File: src/rtl/lcd_pkg.sv
// Shared definitions for the 1602A LCD command path:
// instruction bytes, default timing, FSM states and the init ROM.
package lcd_pkg;

   localparam logic [7:0] LCD_SETUP   = 8'h28;
   localparam logic [7:0] LCD_DISP_ON = 8'h0C;
   localparam logic [7:0] LCD_CLEAR   = 8'h01;
   localparam logic [7:0] LCD_ENTRY_N = 8'h06;
   localparam logic [7:0] LCD_HOME    = 8'h02;
   localparam logic [7:0] LCD_SHIFT_L = 8'h18;
   localparam logic [7:0] LCD_SHIFT_R = 8'h1C;

   localparam int T_SHORT_DEF = 1008;
   localparam int T_LONG_DEF  = 39360;
   localparam int T_PWRUP_DEF = 360000;
   localparam int CNT_W_DEF   = 20;

   typedef enum logic [2:0] {
      PWRUP,
      INIT_ISSUE,
      INIT_BUSY,
      INIT_WAIT,
      IDLE,
      ISSUE,
      BUSY,
      EXEC_WAIT
   } state_t;

   function automatic logic [7:0] init_rom(input logic [1:0] idx);
      logic [7:0] b;
      case (idx)
         2'd0:    b = LCD_SETUP;
         2'd1:    b = LCD_DISP_ON;
         2'd2:    b = LCD_CLEAR;
         default: b = LCD_ENTRY_N;
      endcase
      return b;
   endfunction

   // CLEAR and HOME (and 0x00) need the long execution time
   function automatic logic is_long(input logic rs, input logic [7:0] d);
      return !rs && (d[7:2] == 6'd0);
   endfunction

endpackage

File: src/rtl/lcd_cmd_scheduler_timer.sv
// Loadable down counter; done while the count sits at zero.
module lcd_delay_timer #(
   parameter int CNT_W = 20
) (
   input  logic             clk,
   input  logic             rst,
   input  logic             load,
   input  logic [CNT_W-1:0] load_val,
   output logic             done
);

   logic [CNT_W-1:0] cnt;

   always_ff @(posedge clk or posedge rst) begin
      if (rst)
         cnt <= '0;
      else if (load)
         cnt <= load_val;
      else if (cnt != '0)
         cnt <= cnt - CNT_W'(1);
   end

   assign done = (cnt == '0);

endmodule

File: src/rtl/lcd_cmd_scheduler.sv
// Runs the HD44780 init sequence, then round-robins command and
// character requesters onto the byte driver with exec delays.
module lcd_cmd_scheduler
   import lcd_pkg::*;
#(
   parameter int T_SHORT = T_SHORT_DEF,
   parameter int T_LONG  = T_LONG_DEF,
   parameter int T_PWRUP = T_PWRUP_DEF,
   parameter int CNT_W   = CNT_W_DEF
) (
   input  logic       clk,
   input  logic       rst,
   input  logic [1:0] req_valid,
   input  logic [7:0] req_cmd,
   input  logic [7:0] req_char,
   output logic [1:0] req_ready,
   output logic       drv_en,
   output logic       drv_rs,
   output logic [7:0] drv_data,
   input  logic       drv_rdy,
   output logic       init_done,
   output logic       busy
);

   state_t           state, state_n;
   logic [1:0]       idx;
   logic             armed;
   logic             ptr;
   logic             pend_rs;
   logic [7:0]       pend_data;
   logic             gnt;
   logic             gnt_v;
   logic             t_load;
   logic [CNT_W-1:0] t_val;
   logic [CNT_W-1:0] exec_val;
   logic             t_done;

   lcd_delay_timer #(.CNT_W(CNT_W)) u_timer (
      .clk      (clk),
      .rst      (rst),
      .load     (t_load),
      .load_val (t_val),
      .done     (t_done)
   );

   assign exec_val = is_long(drv_rs, drv_data) ?
                     CNT_W'(T_LONG) : CNT_W'(T_SHORT);
   assign gnt_v = (state == IDLE) && (req_valid != 2'b00);
   assign busy  = (state != IDLE);

   always_comb begin
      gnt = 1'b0;
      case (req_valid)
         2'b10:   gnt = 1'b1;
         2'b11:   gnt = ptr;
         default: gnt = 1'b0;
      endcase
   end

   always_comb begin
      state_n   = state;
      t_load    = 1'b0;
      t_val     = '0;
      req_ready = 2'b00;
      case (state)
         PWRUP:
            if (!armed) begin
               t_load = 1'b1;
               t_val  = CNT_W'(T_PWRUP);
            end else if (t_done) begin
               state_n = INIT_ISSUE;
            end
         INIT_ISSUE:
            if (drv_rdy) state_n = INIT_BUSY;
         // drv_en high marks the cycle where drv_rdy is still stale
         INIT_BUSY:
            if (!drv_en && drv_rdy) begin
               t_load  = 1'b1;
               t_val   = exec_val;
               state_n = INIT_WAIT;
            end
         INIT_WAIT:
            if (t_done) state_n = (idx == 2'd3) ? IDLE : INIT_ISSUE;
         IDLE:
            if (gnt_v) begin
               req_ready[gnt] = 1'b1;
               state_n        = ISSUE;
            end
         ISSUE:
            if (drv_rdy) state_n = BUSY;
         BUSY:
            if (!drv_en && drv_rdy) begin
               t_load  = 1'b1;
               t_val   = exec_val;
               state_n = EXEC_WAIT;
            end
         EXEC_WAIT:
            if (t_done) state_n = IDLE;
         default:
            state_n = PWRUP;
      endcase
   end

   always_ff @(posedge clk or posedge rst) begin
      if (rst) begin
         state     <= PWRUP;
         armed     <= 1'b0;
         idx       <= 2'd0;
         ptr       <= 1'b0;
         init_done <= 1'b0;
         pend_rs   <= 1'b0;
         pend_data <= 8'h00;
         drv_en    <= 1'b0;
         drv_rs    <= 1'b0;
         drv_data  <= 8'h00;
      end else begin
         state  <= state_n;
         drv_en <= 1'b0;
         if (state == PWRUP) armed <= 1'b1;
         if (state == INIT_WAIT && t_done) begin
            idx <= idx + 2'd1;
            if (idx == 2'd3) init_done <= 1'b1;
         end
         if (state == INIT_ISSUE && drv_rdy) begin
            drv_en   <= 1'b1;
            drv_rs   <= 1'b0;
            drv_data <= init_rom(idx);
         end
         if (state == ISSUE && drv_rdy) begin
            drv_en   <= 1'b1;
            drv_rs   <= pend_rs;
            drv_data <= pend_data;
         end
         if (gnt_v) begin
            pend_rs   <= gnt;
            pend_data <= gnt ? req_char : req_cmd;
            ptr       <= ~gnt;
         end
      end
   end

endmodule

File: config.mk
export PLATFORM = ihp-sg13g2
export DESIGN_NAME = lcd_cmd_scheduler
export DESIGN_NICKNAME = d
export VERILOG_FILES = /design/src/rtl/lcd_pkg.sv /design/src/rtl/lcd_cmd_scheduler_timer.sv /design/src/rtl/lcd_cmd_scheduler.sv
export SDC_FILE = /design/constraint.sdc
export NUM_CORES = 1
export LEC_CHECK = 0
export BUFFER_PORTS_ARGS = -buffer_cell sg13g2_buf_2
export CORE_MARGIN = 20
export CORE_UTILIZATION = 57
export CTS_CLUSTER_SIZE = 4
export DETAILED_ROUTE_END_ITERATION = 16
export GPL_TIMING_DRIVEN = 0
export PLACE_DENSITY_LB_ADDON = 0.05
export SETUP_SLACK_MARGIN = 0.05
export SLEW_MARGIN = 40
export SYNTH_ARGS = -nofsm -noshare
export SYNTH_HDL_FRONTEND = slang
export SYNTH_SLANG_ARGS = --single-unit
File: constraint.sdc
create_clock -name clk -period 1.8 [get_ports clk]
set_clock_uncertainty 0.2 [all_clocks]
set_input_delay 0.18 -clock clk [delete_from_list [all_inputs] [get_ports clk]]
set_output_delay 0.18 -clock clk [all_outputs]
set_load 0.005 [all_outputs]
# Word level (Yosys, flattened, before mapping)
# Cells that the tools add are included.
dict set report totals {
  in_bits 21
  ff_bits 47
  output_inout_bits 14
}
dict set report classes {
  n_reduce_logical 20
  magnitude_cmp 2
  eq_ne 22
  muxes 33
  n_addsub 2
  bitwise 1
}
# cell count
set ops {}
lappend ops {{20-bit 2-to-1 mux} 2}
lappend ops {{19-bit one-hot mux with 2 select lines} 1}
lappend ops {{16-bit 2-to-1 mux} 2}
lappend ops {{3-bit 2-to-1 mux} 10}
lappend ops {{8-bit 2-to-1 mux} 3}
lappend ops {{3-bit one-hot mux with 8 select lines} 1}
lappend ops {{20-bit logical NOT} 1}
lappend ops {{20-bit nonzero test} 1}
lappend ops {{20-bit by 1-bit subtractor with 20-bit output (second input constant)} 1}
lappend ops {{19-bit 2-to-1 mux} 1}
lappend ops {{2-bit != test (second input constant)} 9}
lappend ops {{6-bit one-hot mux with 3 select lines} 1}
lappend ops {{3-bit equality test (second input constant)} 4}
lappend ops {{9-bit AND reduction} 1}
lappend ops {{2-bit equality test (second input constant)} 4}
lappend ops {{1-bit logical AND} 7}
lappend ops {{1-bit 2-to-1 mux} 7}
lappend ops {{3-bit by 2-bit equality test with 1-bit output (second input constant)} 2}
lappend ops {{6-bit logical NOT} 1}
lappend ops {{2-bit nonzero test} 3}
lappend ops {{2-bit 2-to-1 mux} 2}
lappend ops {{1-bit one-hot mux with 2 select lines} 2}
lappend ops {{3-bit by 1-bit equality test with 1-bit output (second input constant)} 1}
lappend ops {{3-bit logical NOT} 1}
lappend ops {{11 further kinds} 12}

# Longest topological paths before layout
# Gate-level depths: netlist of run 1.
dict set report depth {
  depth_word 8
  ltp_mapped 6
  depth_no_buf 5
}

# Modules after synthesis
# Synthesis of run 1 repeated with hierarchy kept, for this count alone.
dict set report unflattened {
  hier_cells 274
  area_unflattened_um2 4384.9
}
# mod area_per_inst_um2 cells_per_inst instances
set modules_own_cells {}
lappend modules_own_cells {lcd_cmd_scheduler 2347.5 142 1}
lappend modules_own_cells {lcd_delay_timer 2037.4 132 1}

# Least setup slack after synthesis of run 1
# Ideal clock, no wire load.
dict set report synth_path {
  kind {register to register}
  from {register u_timer.cnt[10]}
  to {register idx[1]}
  setup_time_ns 0.128
  path_stages_with_launch 7
  arrival_time_ns 1.027
  path_buffers 1
  path_slack_ns 0.445
  required_time_ns 1.472
  synth_period_minus_slack_ns 1.355
  path_cell_list {dfrbpq_1 -> nor4_2 -> nand3_1 -> buf_8 -> or4_1 -> nor3_1 -> xnor2_1}
}
dict set report synth_via {
  elab_chain_len 2
}
# element line_no
set synth_lines {}
lappend synth_lines {{start, declared} lcd_cmd_scheduler_timer.sv:12} ;# logic [CNT_W-1:0] cnt;
lappend synth_lines {{start signal, assigned} lcd_cmd_scheduler_timer.sv:18} ;# cnt <= load_val;
lappend synth_lines {{start signal, assigned} lcd_cmd_scheduler_timer.sv:20} ;# cnt <= cnt - CNT_W'(1);
lappend synth_lines {{20-bit logical NOT} lcd_cmd_scheduler_timer.sv:23} ;# assign done = (cnt == '0);
lappend synth_lines {{1-bit logical AND} lcd_cmd_scheduler.sv:120} ;# if (state == INIT_WAIT && t_done) begin
lappend synth_lines {{end signal, assigned} lcd_cmd_scheduler.sv:121} ;# idx <= idx + 2'd1;
lappend synth_lines {{end, declared} lcd_cmd_scheduler.sv:26} ;# logic [1:0] idx;
# Every way passes these cells.
# A chain may end at the register's enable or synchronous reset.

# Worst setup path in the final report of run 1
# Same ends and word-level chain as after synthesis.

==> flow_summary_export.csv, run 1 <==
group,metric,value,unit
clock_tree,clock_pin_slew_of_the_registers_on_the_worst_case_setup_and_hold_paths,0.04,ns
power_and_ir_drop,p_leak,140,nW
layout,final_net_count,350,
layout,nFillCells,292,
setup_path,critical_path.startpoint_type,"flop",
timing,max_slew.worst_pin.slew,0.344,ns
layout,final_util,0.750,
yosys,syn-cell-area,4160,um^2
layout,layout-area-overhead-vs-synth,21.6,%
placement,placed_area,4590,um^2
yosys,most_common_cell_in_the_synthesized_netlist,"sg13g2_dfrbpq_1",
detailed_routing,routed_wirelength,7.63,mm
setup_path,timing.critical_path.fanout_max,8,
hold_path,hold_path_class,"reg -> reg",
yosys,yosysUniqueCellTypes,29,
setup_path,worst_path_arrival,1.55,ns
setup_path,timing.critical_path.to_type,"flop",
detailed_routing,wl_per_cell,23.3,um
clock_tree,tritoncts_clock_tree,"done",
timing,final-setup-viol-count,0,
timing,rsz0062_at_grt,"no",
placement,detailed_place_hpwl,5.62,mm
detailed_routing,drtIter0Drc,110,
timing,finalSetupTns,0,ns
clock_tree,cts_max_path_buffers,2,
timing,finalHoldWorstSlack,0.0839,ns
setup_path,slowest_delay,0.23,ns
timing,fmax,608,MHz
die,fp.dieArea,15700,um^2
detailed_routing,drt.antenna.violating_nets,0,
die,core-area,6740,um^2
timing,min_period,1.64,ns
global_routing,global_route.usage.total,0.0698,
power_and_ir_drop,peakVddDrop,3.06,mV
job,max_cap_violations,0,
yosys,syn-mean-instance-area,17.1,um^2
clock_tree,root_buffer,"sg13g2_buf_4",
die,floorplan.die.height,125,um
timing,pins_over_their_fanout_limit,0,
yosys,synth.top_cells.by_area,"sg13g2_dfrbpq_1 (55%), sg13g2_o21ai_1 (7.8%), sg13g2_nand2_1 (4.7%)",
timing,finalMaxSlewViolations,0,
yosys,netlist_top_cells_count,"sg13g2_dfrbpq_1 (47), sg13g2_o21ai_1 (36), sg13g2_nand2_1 (27)",
yosys,synth_cells,243,
setup_path,critPathRequiredTime,1.70,ns
yosys,ff_latch_count_synth,47,
die,ioPinCount,35,
clock_tree,htreeDepth,3,
detailed_routing,drc,0,
clock_tree,cts_num_sinks,47,
power_and_ir_drop,power.density_cell_area,436,nW/um^2
layout,num_antenna_cells,0,
global_routing,number_of_antenna_violations_at_the_first_check_in_global_routing,0,
yosys,synth_warnings,1,
die,initial_core_utilization,0.617,
die,nWellTaps,0,
yosys,synthDominantAreaCellType,"sg13g2_dfrbpq_1",
placement,preCtsSetupSlack,-0.00172,ns
outcome,run_status,"finished, final reports clean",
yosys,post_synth_top_area_share,0.553,
detailed_routing,detailedRoute.firstPassIterationCount,4,
timing,smallest_setup_slack_after_layout,0.155,ns
die,die-width,125,um
setup_path,slowest_stage,"sg13g2_dfrbpq_1",
yosys,synthesized_netlist_net_count,264,
yosys,seq_area_frac_synth,0.553,
global_routing,grt_pass1_wl,12.4,mm
clock_tree,clk-insertion-delay-late,0.23,ns
timing,finalHoldViolCount,0,
global_routing,gr-total-overflow,0,
placement,rd_place_congestion,0.545,
clock_tree,numCtsBuffers,9,
layout,drive_gt1_frac,0.165,
global_routing,grt_start_max_net_pins,9,
global_routing,first_global_vias,2053,
yosys,ys_dominant_reg_cell,"sg13g2_dfrbpq_1",
setup_path,worst-setup-path-type,"reg -> reg",
layout,final_design_area_no_fill,5060,um^2
die,rows,21,
detailed_routing,detailroute.via_count,2009,
timing,min_period_over_period,0.914,
placement,port-buffer-count,34,
detailed_routing,via_per_inst,6.13,
timing,timing.max_slew.rel_slack,0.863,
setup_path,critical_path.cell_chain,"nor4_2 -> nand3_1 -> buf_8 -> buf_1 -> or4_1 -> nor3_1 -> xnor2_1",
## logic make-up after synthesis
group                     synth area share
AOI/OAI and AO/OA                    0.162
xor gates and xnor gates            0.0314
buffers and inverters               0.0379
DFF                                  0.553
muxes                              0.00436
and+or+nand+nor                      0.211
## final timing paths
kind | from | slack, ns | depth (start not counted) | to
setup / recovery | u_timer.cnt[10] | 0.16 | 7 | idx[1]
hold / removal | init_done | 0.08 | 1 | init_done
setup reg to reg | u_timer.cnt[10] | 0.16 | 7 | idx[1]
hold reg to reg | init_done | 0.08 | 1 | init_done
max in group asynchronous | rst | 0.91 | 4 | u_timer.cnt[12]
min in group asynchronous | rst | 0.19 | 3 | state[2]
## flip-flops by register name (all words and copies together), names as in the netlist
signal and cells:
state 3, armed 1, drv_rs 1, drv_en 1, pend_data 8, drv_data 8
idx 2, init_done 1, ptr 1, pend_rs 1, u_timer.cnt 20
## per-stage QoR
step | power, mW | cells
5_1_grt | 2.29 | 328
2_1_floorplan | 1.73 | 243
6_report | 2.21 | 328
3_5_place_dp | 1.79 | 294
3_3_place_gp | 1.78 | 277
4_1_cts | 2.21 | 322
## critical path: cells and delay by family, from the launching register on
kind          cells  cell delay, ns
xor+xnor          1            0.11
buf+inv           2            0.26
flops             1            0.23
simple gates      4            0.72
## power by group
group          switching [mW]  total [mW]  internal (mW)
sequential             0.0562        1.58           1.53
combinational          0.0952       0.222          0.126
clock                   0.214       0.400          0.185
total                   0.366        2.21           1.84
## placed cells by master (no fill, tap or decap), types with 7 or more instances in the layout
| master | count |
|---|---|
| sg13g2_o21ai_1 | 36 |
| sg13g2_buf_1 | 29 |
| sg13g2_inv_1 | 15 |
| sg13g2_nor2_1 | 20 |
| sg13g2_nand3_1 | 8 |
| sg13g2_nand2_1 | 27 |
| sg13g2_a21oi_1 | 10 |
| sg13g2_a22oi_1 | 14 |
| sg13g2_buf_2 | 35 |
| sg13g2_nand2b_1 | 7 |
| sg13g2_nor3_1 | 7 |
| sg13g2_dlygate4sd3_1 | 17 |
| sg13g2_dfrbpq_1 | 47 |
| sg13g2_buf_4 | 10 |
## repair_timing
action | CTS | global route
hold buffers | 17 | 0
endpoints found under the hold margin | 9 | 0
pin swaps | 1 | 3
gates resized for setup | 0 | 1
setup endpoints to repair | 2 | 3
gates cloned | 0 | 0
setup buffers | 1 | 6
## per-layer routing
layer,track usage,wire length (um),vias up,part of all wire
Metal2,0.185,4180,918,0.55
Metal4,0,159,0,0.021
Metal1,-,-,1058,-
Metal5,0,0,-,0
Metal3,0.104,3300,33,0.43
## area by class of cell
cell class | instances | area [um^2] | area share
Multi-Input combinational cell | 174 | 1700 | 0.336
Timing Repair Buffer | 75 | 762 | 0.151
Clock inverter | 1 | 5.44 | 0.00108
Clock buffer | 9 | 131 | 0.0258
Inverter | 14 | 76.2 | 0.0151
Sequential cell | 47 | 2300 | 0.455
Buffer | 8 | 81.6 | 0.0161
Power figures use the tool's default switching activity.
==> run 2: changes to the inputs <==
- MAX_ROUTING_LAYER: not set -> Metal4
- PLACE_DENSITY: not set -> 0.89
- PLACE_DENSITY_LB_ADDON: 0.05 -> not set
==> run 2 against run 1 <==
Net effect:
- design area is 0.14% higher
- critical path depth stayed put
- wire length is 13% higher
- combinational power is 4% higher
- die area stayed put
- register-to-register slack hardly changed
- clock power hardly changed
- power is 0.72% higher
- highest routed layer unchanged
==> flow_summary_export.csv, run 2 (synthesis gave the netlist of run 1 again) <==
group,metric,value,unit
outcome,run_status,"finished, final reports clean",
setup_path,slowest_stage,"sg13g2_dlygate4sd3_1",
timing,min_period,1.65,ns
setup_path,timing.critical_path.to_type,"flop",
clock_tree,root_buffer,"sg13g2_buf_4",
global_routing,global_route.usage.total,0.108,
power_and_ir_drop,combinationalPowerShare,0.104,
timing,finalSetupTns,0,ns
layout,final_net_count,351,
power_and_ir_drop,total_switching_power,0.383,mW
job,max_cap_violations,0,
die,die-width,125,um
layout,layout_common_cells,"sg13g2_dfrbpq_1 (47), sg13g2_o21ai_1 (36), sg13g2_buf_2 (35), sg13g2_buf_1 (30), sg13g2_nand2_1 (27)",
power_and_ir_drop,power.share.sequential,0.715,
timing,final-setup-viol-count,0,
timing,pins_over_their_fanout_limit,0,
setup_path,slowest_delay,0.44,ns
setup_path,r2r.worst_path.cells,7,
layout,num_antenna_cells,0,
clock_tree,numCtsBuffers,9,
detailed_routing,detailroute.via_count,2143,
setup_path,crit_end,"pend_data[3]",
setup_path,critPathRequiredTime,1.69,ns
placement,detailed_place_hpwl,5.72,mm
timing,fmax,605,MHz
detailed_routing,detailedRoute.firstPassIterationCount,4,
clock_tree,tritoncts_clock_tree,"done",
placement,preCtsSetupSlack,0.0801,ns
clock_tree,cts_num_sinks,47,
setup_path,crit_path_start,"ptr",
layout,largest_reg_flops,20,
global_routing,number_of_antenna_violations_at_the_first_check_in_global_routing,0,
clock_tree,cts_max_path_buffers,2,
setup_path,critical_path.cell_chain,"nand2b_1 -> and2_1 -> buf_1 -> buf_1 -> a22oi_1 -> dlygate4sd3_1 -> o21ai_1",
detailed_routing,drc,0,
timing,smallest_setup_slack_after_layout,0.148,ns
timing,finalHoldWorstSlack,0.0862,ns
placement,rd_place_congestion,0.661,
timing,rsz0062_at_grt,"yes",
die,floorplan.die.height,125,um
layout,nFillCells,276,
setup_path,worstReg2RegEnd,"pend_data[3]",
die,rows,21,
placement,port-buffer-count,34,
global_routing,grt_start_max_net_pins,9,
layout,seq_area,2300,um^2
layout,top_register,"u_timer.cnt",
detailed_routing,dr_wl_metal4,673,um
die,fp.dieArea,15700,um^2
clock_tree,clk-insertion-delay-late,0.23,ns
detailed_routing,routed_wirelength,8.62,mm
setup_path,worst-setup-path-type,"reg -> reg",
power_and_ir_drop,internal_power,1.84,mW
layout,final_util,0.751,
timing,finalHoldViolCount,0,
power_and_ir_drop,pwr-share-clk,0.181,
global_routing,gr-total-overflow,0,
timing,min_period_over_period,0.918,
layout,layout.cells.most_common,"sg13g2_dfrbpq_1",
global_routing,grt_pass1_wl,13.5,mm
timing,max_slew.worst_pin.slew,0.313,ns
power_and_ir_drop,power.switching_fraction,0.172,
timing,finalMaxSlewViolations,0,
layout,drive_gt1_frac,0.164,
timing,timing.max_slew.rel_slack,0.875,
clock_tree,htreeDepth,3,
power_and_ir_drop,power.density_cell_area,439,nW/um^2
hold_path,min_path_cells,1,
global_routing,first_global_vias,2042,
clock_tree,clock_pin_slew_of_the_registers_on_the_worst_case_setup_and_hold_paths,0.04,ns
setup_path,regToRegSetupSlack,0.15,ns
detailed_routing,via_per_inst,6.51,
die,nWellTaps,0,
die,core-area,6740,um^2
detailed_routing,routedLengthmetal2,4.60,mm
detailed_routing,drtIter0Drc,122,
layout,multi_input_area,1700,um^2
detailed_routing,wl_per_cell,26.2,um
layout,layout-area-overhead-vs-synth,21.8,%
setup_path,timing.rr.start,"ptr",
die,initial_core_utilization,0.617,
power_and_ir_drop,p_leak,140,nW
setup_path,critical_path.startpoint_type,"flop",
detailed_routing,drt.antenna.violating_nets,0,
setup_path,crit_top_cell,"sg13g2_buf_1",
layout,largestRegisters,"u_timer.cnt (20), drv_data (8), pend_data (8)",
setup_path,worst_path_arrival,1.54,ns
detailed_routing,metal3WireLength,3.35,mm
hold_path,hold_path_class,"reg -> reg",
die,ioPinCount,35,
power_and_ir_drop,peakVddDrop,2.57,mV
setup_path,timing.critical_path.fanout_max,8,
-- run 2: cell types whose count changed in the layout (fill, tap and decap cells not counted), sizes merged --
| cell | delta |
|---|---|
| buf | +1 |
-- run 2: power groups by stage --
stage	sequential, mW	combinational [mW]	clock (mW)
final	1.59	0.231	0.403
after global routing	1.60	0.251	0.449
after CTS	1.59	0.220	0.411
after detailed placement	1.61	0.187	0
after global placement	1.60	0.171	0
after floorplan	1.59	0.141	0
-- run 2: worst min-delay path by stage --
stage	start	to	slack [ns]
floorplan	pend_data[2]	pend_data[2]	0.06
global placement	drv_data[1]	drv_data[1]	0.07
detailed placement	init_done	init_done	0.08
CTS	init_done	init_done	0.09
global route	init_done	init_done	0.11
finish	init_done	init_done	0.09
-- run 2: worst max-delay path: cells and delay by family (launching register included) --
family / cells / cell delay (ns)
DFF: 1 / 0.19
buffers and inverters: 3 / 0.74
and+or+nand+nor: 2 / 0.17
AOI/OAI and AO/OA: 2 / 0.23
-- run 2: what timing repair did --
action,4_1_cts,5_1_grt
gates resized for setup,0,1
hold endpoints to repair,9,0
pin swaps,1,5
hold buffers,17,0
endpoints found under the setup margin,1,4
setup buffers,1,7
-- run 2: stage by stage --
step | total power, mW | cell area (um^2) | instances
after global placement | 1.77 | 4470 | 277
after CTS | 2.22 | 5020 | 322
after detailed placement | 1.79 | 4590 | 294
after global routing | 2.30 | 5070 | 329
final | 2.22 | 5070 | 329
after floorplan | 1.73 | 4160 | 243
-- run 2: layout make-up --
class                      count  area share
clock buffer                   9      0.0258
sequential                    47       0.454
clock inverter                 1     0.00107
timing repair buffer          76       0.152
buffer                         8      0.0161
inverter                      14      0.0150
multi-input combinational    174       0.336
-- run 2: per-layer routing --
| metal | vias to the layer above | global-route usage | part of all wire |
|---|---|---|---|
| Metal1 | 1064 | - | - |
| Metal2 | 983 | 0.210 | 0.53 |
| Metal3 | 96 | 0.106 | 0.39 |
| Metal4 | 0 | 0.00836 | 0.078 |
| Metal5 | - | - | 0 |
==> run 3: changes to the inputs <==
- ABC_AREA: not set -> 1
==> run 3 against run 2 <==
Net effect:
- cell count is 7.9% higher
- wire length is 4.8% lower
- critical endpoint is now pend_data[7]
- highest routed layer unchanged
- non-clock buffer count is 14 lower
- design area is 0.25% higher
- register-to-register slack better by 0.03 ns
- critical path depth is 2 higher
- combinational power grew to 3.9 times the previous value
- largest cell class unchanged
- power is 54% higher
- clock power hardly changed
- die area is 0.83% higher
==> flow_summary_export.csv, run 3 <==
group,metric,value,unit
die,floorplan.die.height,126,um
die,initial_core_utilization,0.593,
setup_path,worst_path_arrival,1.54,ns
timing,min_period_over_period,0.903,
detailed_routing,detailroute.via_count,2102,
timing,final-setup-viol-count,0,
clock_tree,tritoncts_clock_tree,"done",
yosys,ff_latch_count_synth,47,
layout,final_net_count,377,
layout,layout_common_cells,"sg13g2_nand2_1 (58), sg13g2_dfrbpq_1 (46), sg13g2_inv_1 (39), sg13g2_buf_2 (36)",
die,nWellTaps,0,
setup_path,worstReg2RegEnd,"pend_data[7]",
yosys,synthDominantAreaCellType,"sg13g2_dfrbpq_1",
timing,finalSetupTns,0,ns
timing,timing.max_slew.rel_slack,0.898,
layout,final_util,0.715,
yosys,synth.top_cells.by_area,"sg13g2_dfrbpq_1 (55%), sg13g2_nand2_1 (10%), sg13g2_inv_1 (4.9%)",
yosys,synth_warnings,1,
yosys,seq_area_frac_synth,0.547,
placement,detailed_place_hpwl,5.61,mm
global_routing,number_of_antenna_violations_at_the_first_check_in_global_routing,0,
global_routing,gr-total-overflow,0,
die,core-area,7110,um^2
power_and_ir_drop,peakVddDrop,8.44,mV
detailed_routing,via_per_inst,5.92,
detailed_routing,detailedRoute.firstPassIterationCount,4,
setup_path,regToRegSetupSlack,0.18,ns
die,ioPinCount,35,
clock_tree,numCtsBuffers,9,
timing,finalHoldViolCount,0,
timing,rsz0062_at_grt,"no",
detailed_routing,wl_per_cell,23.1,um
placement,rd_place_congestion,0.679,
yosys,syn-cell-area,4210,um^2
power_and_ir_drop,power.density_cell_area,674,nW/um^2
detailed_routing,routed_wirelength,8.20,mm
global_routing,grt_start_max_net_pins,9,
layout,final_design_area_no_fill,5080,um^2
die,die-width,126,um
layout,largestRegisters,"u_timer.cnt (20), drv_data (8), pend_data (8)",
die,rows,22,
detailed_routing,drc,0,
layout,nFillCells,310,
timing,pins_over_their_fanout_limit,0,
setup_path,critical_path.startpoint_type,"flop",
timing,max_slew.worst_pin.slew,0.255,ns
timing,min_period,1.62,ns
yosys,syn-mean-instance-area,15.2,um^2
setup_path,worst-setup-path-type,"reg -> reg",
die,fp.dieArea,15900,um^2
yosys,ys_dominant_reg_cell,"sg13g2_dfrbpq_1",
yosys,synth_cells,278,
layout,drive_gt1_frac,0.172,
job,max_cap_violations,0,
yosys,yosysUniqueCellTypes,23,
clock_tree,htreeDepth,3,
setup_path,r2r.worst_path.cells,9,
timing,finalHoldWorstSlack,0.0694,ns
layout,largest_reg_flops,20,
timing,fmax,615,MHz
setup_path,timing.critical_path.fanout_max,6,
power_and_ir_drop,p_leak,161,nW
yosys,post_synth_top_area_share,0.547,
clock_tree,clock_pin_slew_of_the_registers_on_the_worst_case_setup_and_hold_paths,0.05,ns
layout,layout.cells.most_common,"sg13g2_nand2_1",
global_routing,global_route.usage.total,0.102,
yosys,synthesized_netlist_net_count,299,
clock_tree,clk-insertion-delay-late,0.23,ns
clock_tree,cts_max_path_buffers,2,
clock_tree,cts_num_sinks,47,
setup_path,timing.critical_path.to_type,"flop",
detailed_routing,drt.antenna.violating_nets,0,
layout,multi_input_area,1700,um^2
global_routing,first_global_vias,2041,
layout,seq_area,2300,um^2
layout,num_antenna_cells,0,
yosys,most_common_cell_in_the_synthesized_netlist,"sg13g2_nand2_1",
layout,layout-area-overhead-vs-synth,20.6,%
detailed_routing,drtIter0Drc,108,
hold_path,hold_path_class,"in -> async",
layout,top_register,"u_timer.cnt",
yosys,netlist_top_cells_count,"sg13g2_nand2_1 (58), sg13g2_dfrbpq_1 (47), sg13g2_inv_1 (38)",
global_routing,grt_pass1_wl,12.9,mm
timing,finalMaxSlewViolations,0,
setup_path,critPathRequiredTime,1.71,ns
setup_path,timing.rr.start,"state[2]",
placement,port-buffer-count,34,
placement,placed_area,4630,um^2
clock_tree,root_buffer,"sg13g2_buf_4",
outcome,run_status,"finished, final reports clean",
==> run 3: metal layers <==
| metal | wire [um] | track usage |
|---|---|---|
| Metal4 | 531 | 0.00539 |
| Metal5 | 0 | - |
| Metal2 | 4520 | 0.204 |
| Metal3 | 3150 | 0.0989 |
==> run 3: cell type report <==
cell class | count | area share
Inverter | 38 | 0.0407
Sequential cell | 47 | 0.454
Timing Repair Buffer | 67 | 0.139
Multi-Input combinational cell | 190 | 0.335
Clock inverter | 1 | 0.00107
Buffer | 3 | 0.00571
Clock buffer | 9 | 0.0257
==> run 3: kinds of logic after synthesis <==
family / Yosys count / share of synthesized area
simple gates: 136 / 0.268
compound gates: 47 / 0.105
flops: 47 / 0.547
buf+inv: 41 / 0.0560
xor+xnor: 7 / 0.0241
==> run 3: metrics by stage <==
stage / total power [mW] / worst slack (ns) / cells
after floorplan: 2.65 / 0.353 / 278
after global placement: 2.88 / 0.0761 / 312
after detailed placement: 2.95 / 0.0254 / 327
after CTS: 3.39 / 0.0706 / 354
after global routing: 3.59 / 0.0682 / 355
final: 3.43 / 0.175 / 355
==> run 3: where the power goes <==
group / internal (mW) / switching (mW) / total [mW]
Sequential: 1.95 / 0.172 / 2.12
Clock: 0.185 / 0.219 / 0.405
Combinational: 0.410 / 0.486 / 0.897
Total: 2.55 / 0.878 / 3.43
==> run 3: worst max-delay path: stages, from the launching register on <==
cell	delay [ns]
sg13g2_dfrbpq_1	0.23
sg13g2_inv_1	0.13
sg13g2_nor3_2	0.11
sg13g2_inv_1	0.08
sg13g2_a21oi_1	0.08
sg13g2_inv_1	0.06
sg13g2_buf_1	0.10
sg13g2_nand2_1	0.05
sg13g2_nand3_1	0.08
sg13g2_dlygate4sd3_1	0.38
==> run 3: worst max path at each step <==
| stage | startpoint | slack (ns) | to | depth (start not counted) |
|---|---|---|---|---|
| floorplan | u_timer.cnt[0] | 0.35 | u_timer.cnt[17] | 7 |
| global placement | rst | 0.08 | init_done | 2 |
| detailed placement | u_timer.cnt[0] | 0.03 | u_timer.cnt[17] | 8 |
| CTS | state[0] | 0.07 | u_timer.cnt[17] | 9 |
| global route | state[2] | 0.07 | pend_data[7] | 9 |
| finish | state[2] | 0.18 | pend_data[7] | 9 |
==> run 3: repair_timing <==
| item | 4_1_cts | 5_1_grt |
|---|---|---|
| hold buffers | 16 | 0 |
| setup buffers | 1 | 1 |
| hold endpoints to repair | 8 | 0 |
| pin swaps | 1 | 0 |
| cloned | 0 | 0 |
| setup endpoints to repair | 11 | 14 |
| gates resized for setup | 1 | 7 |
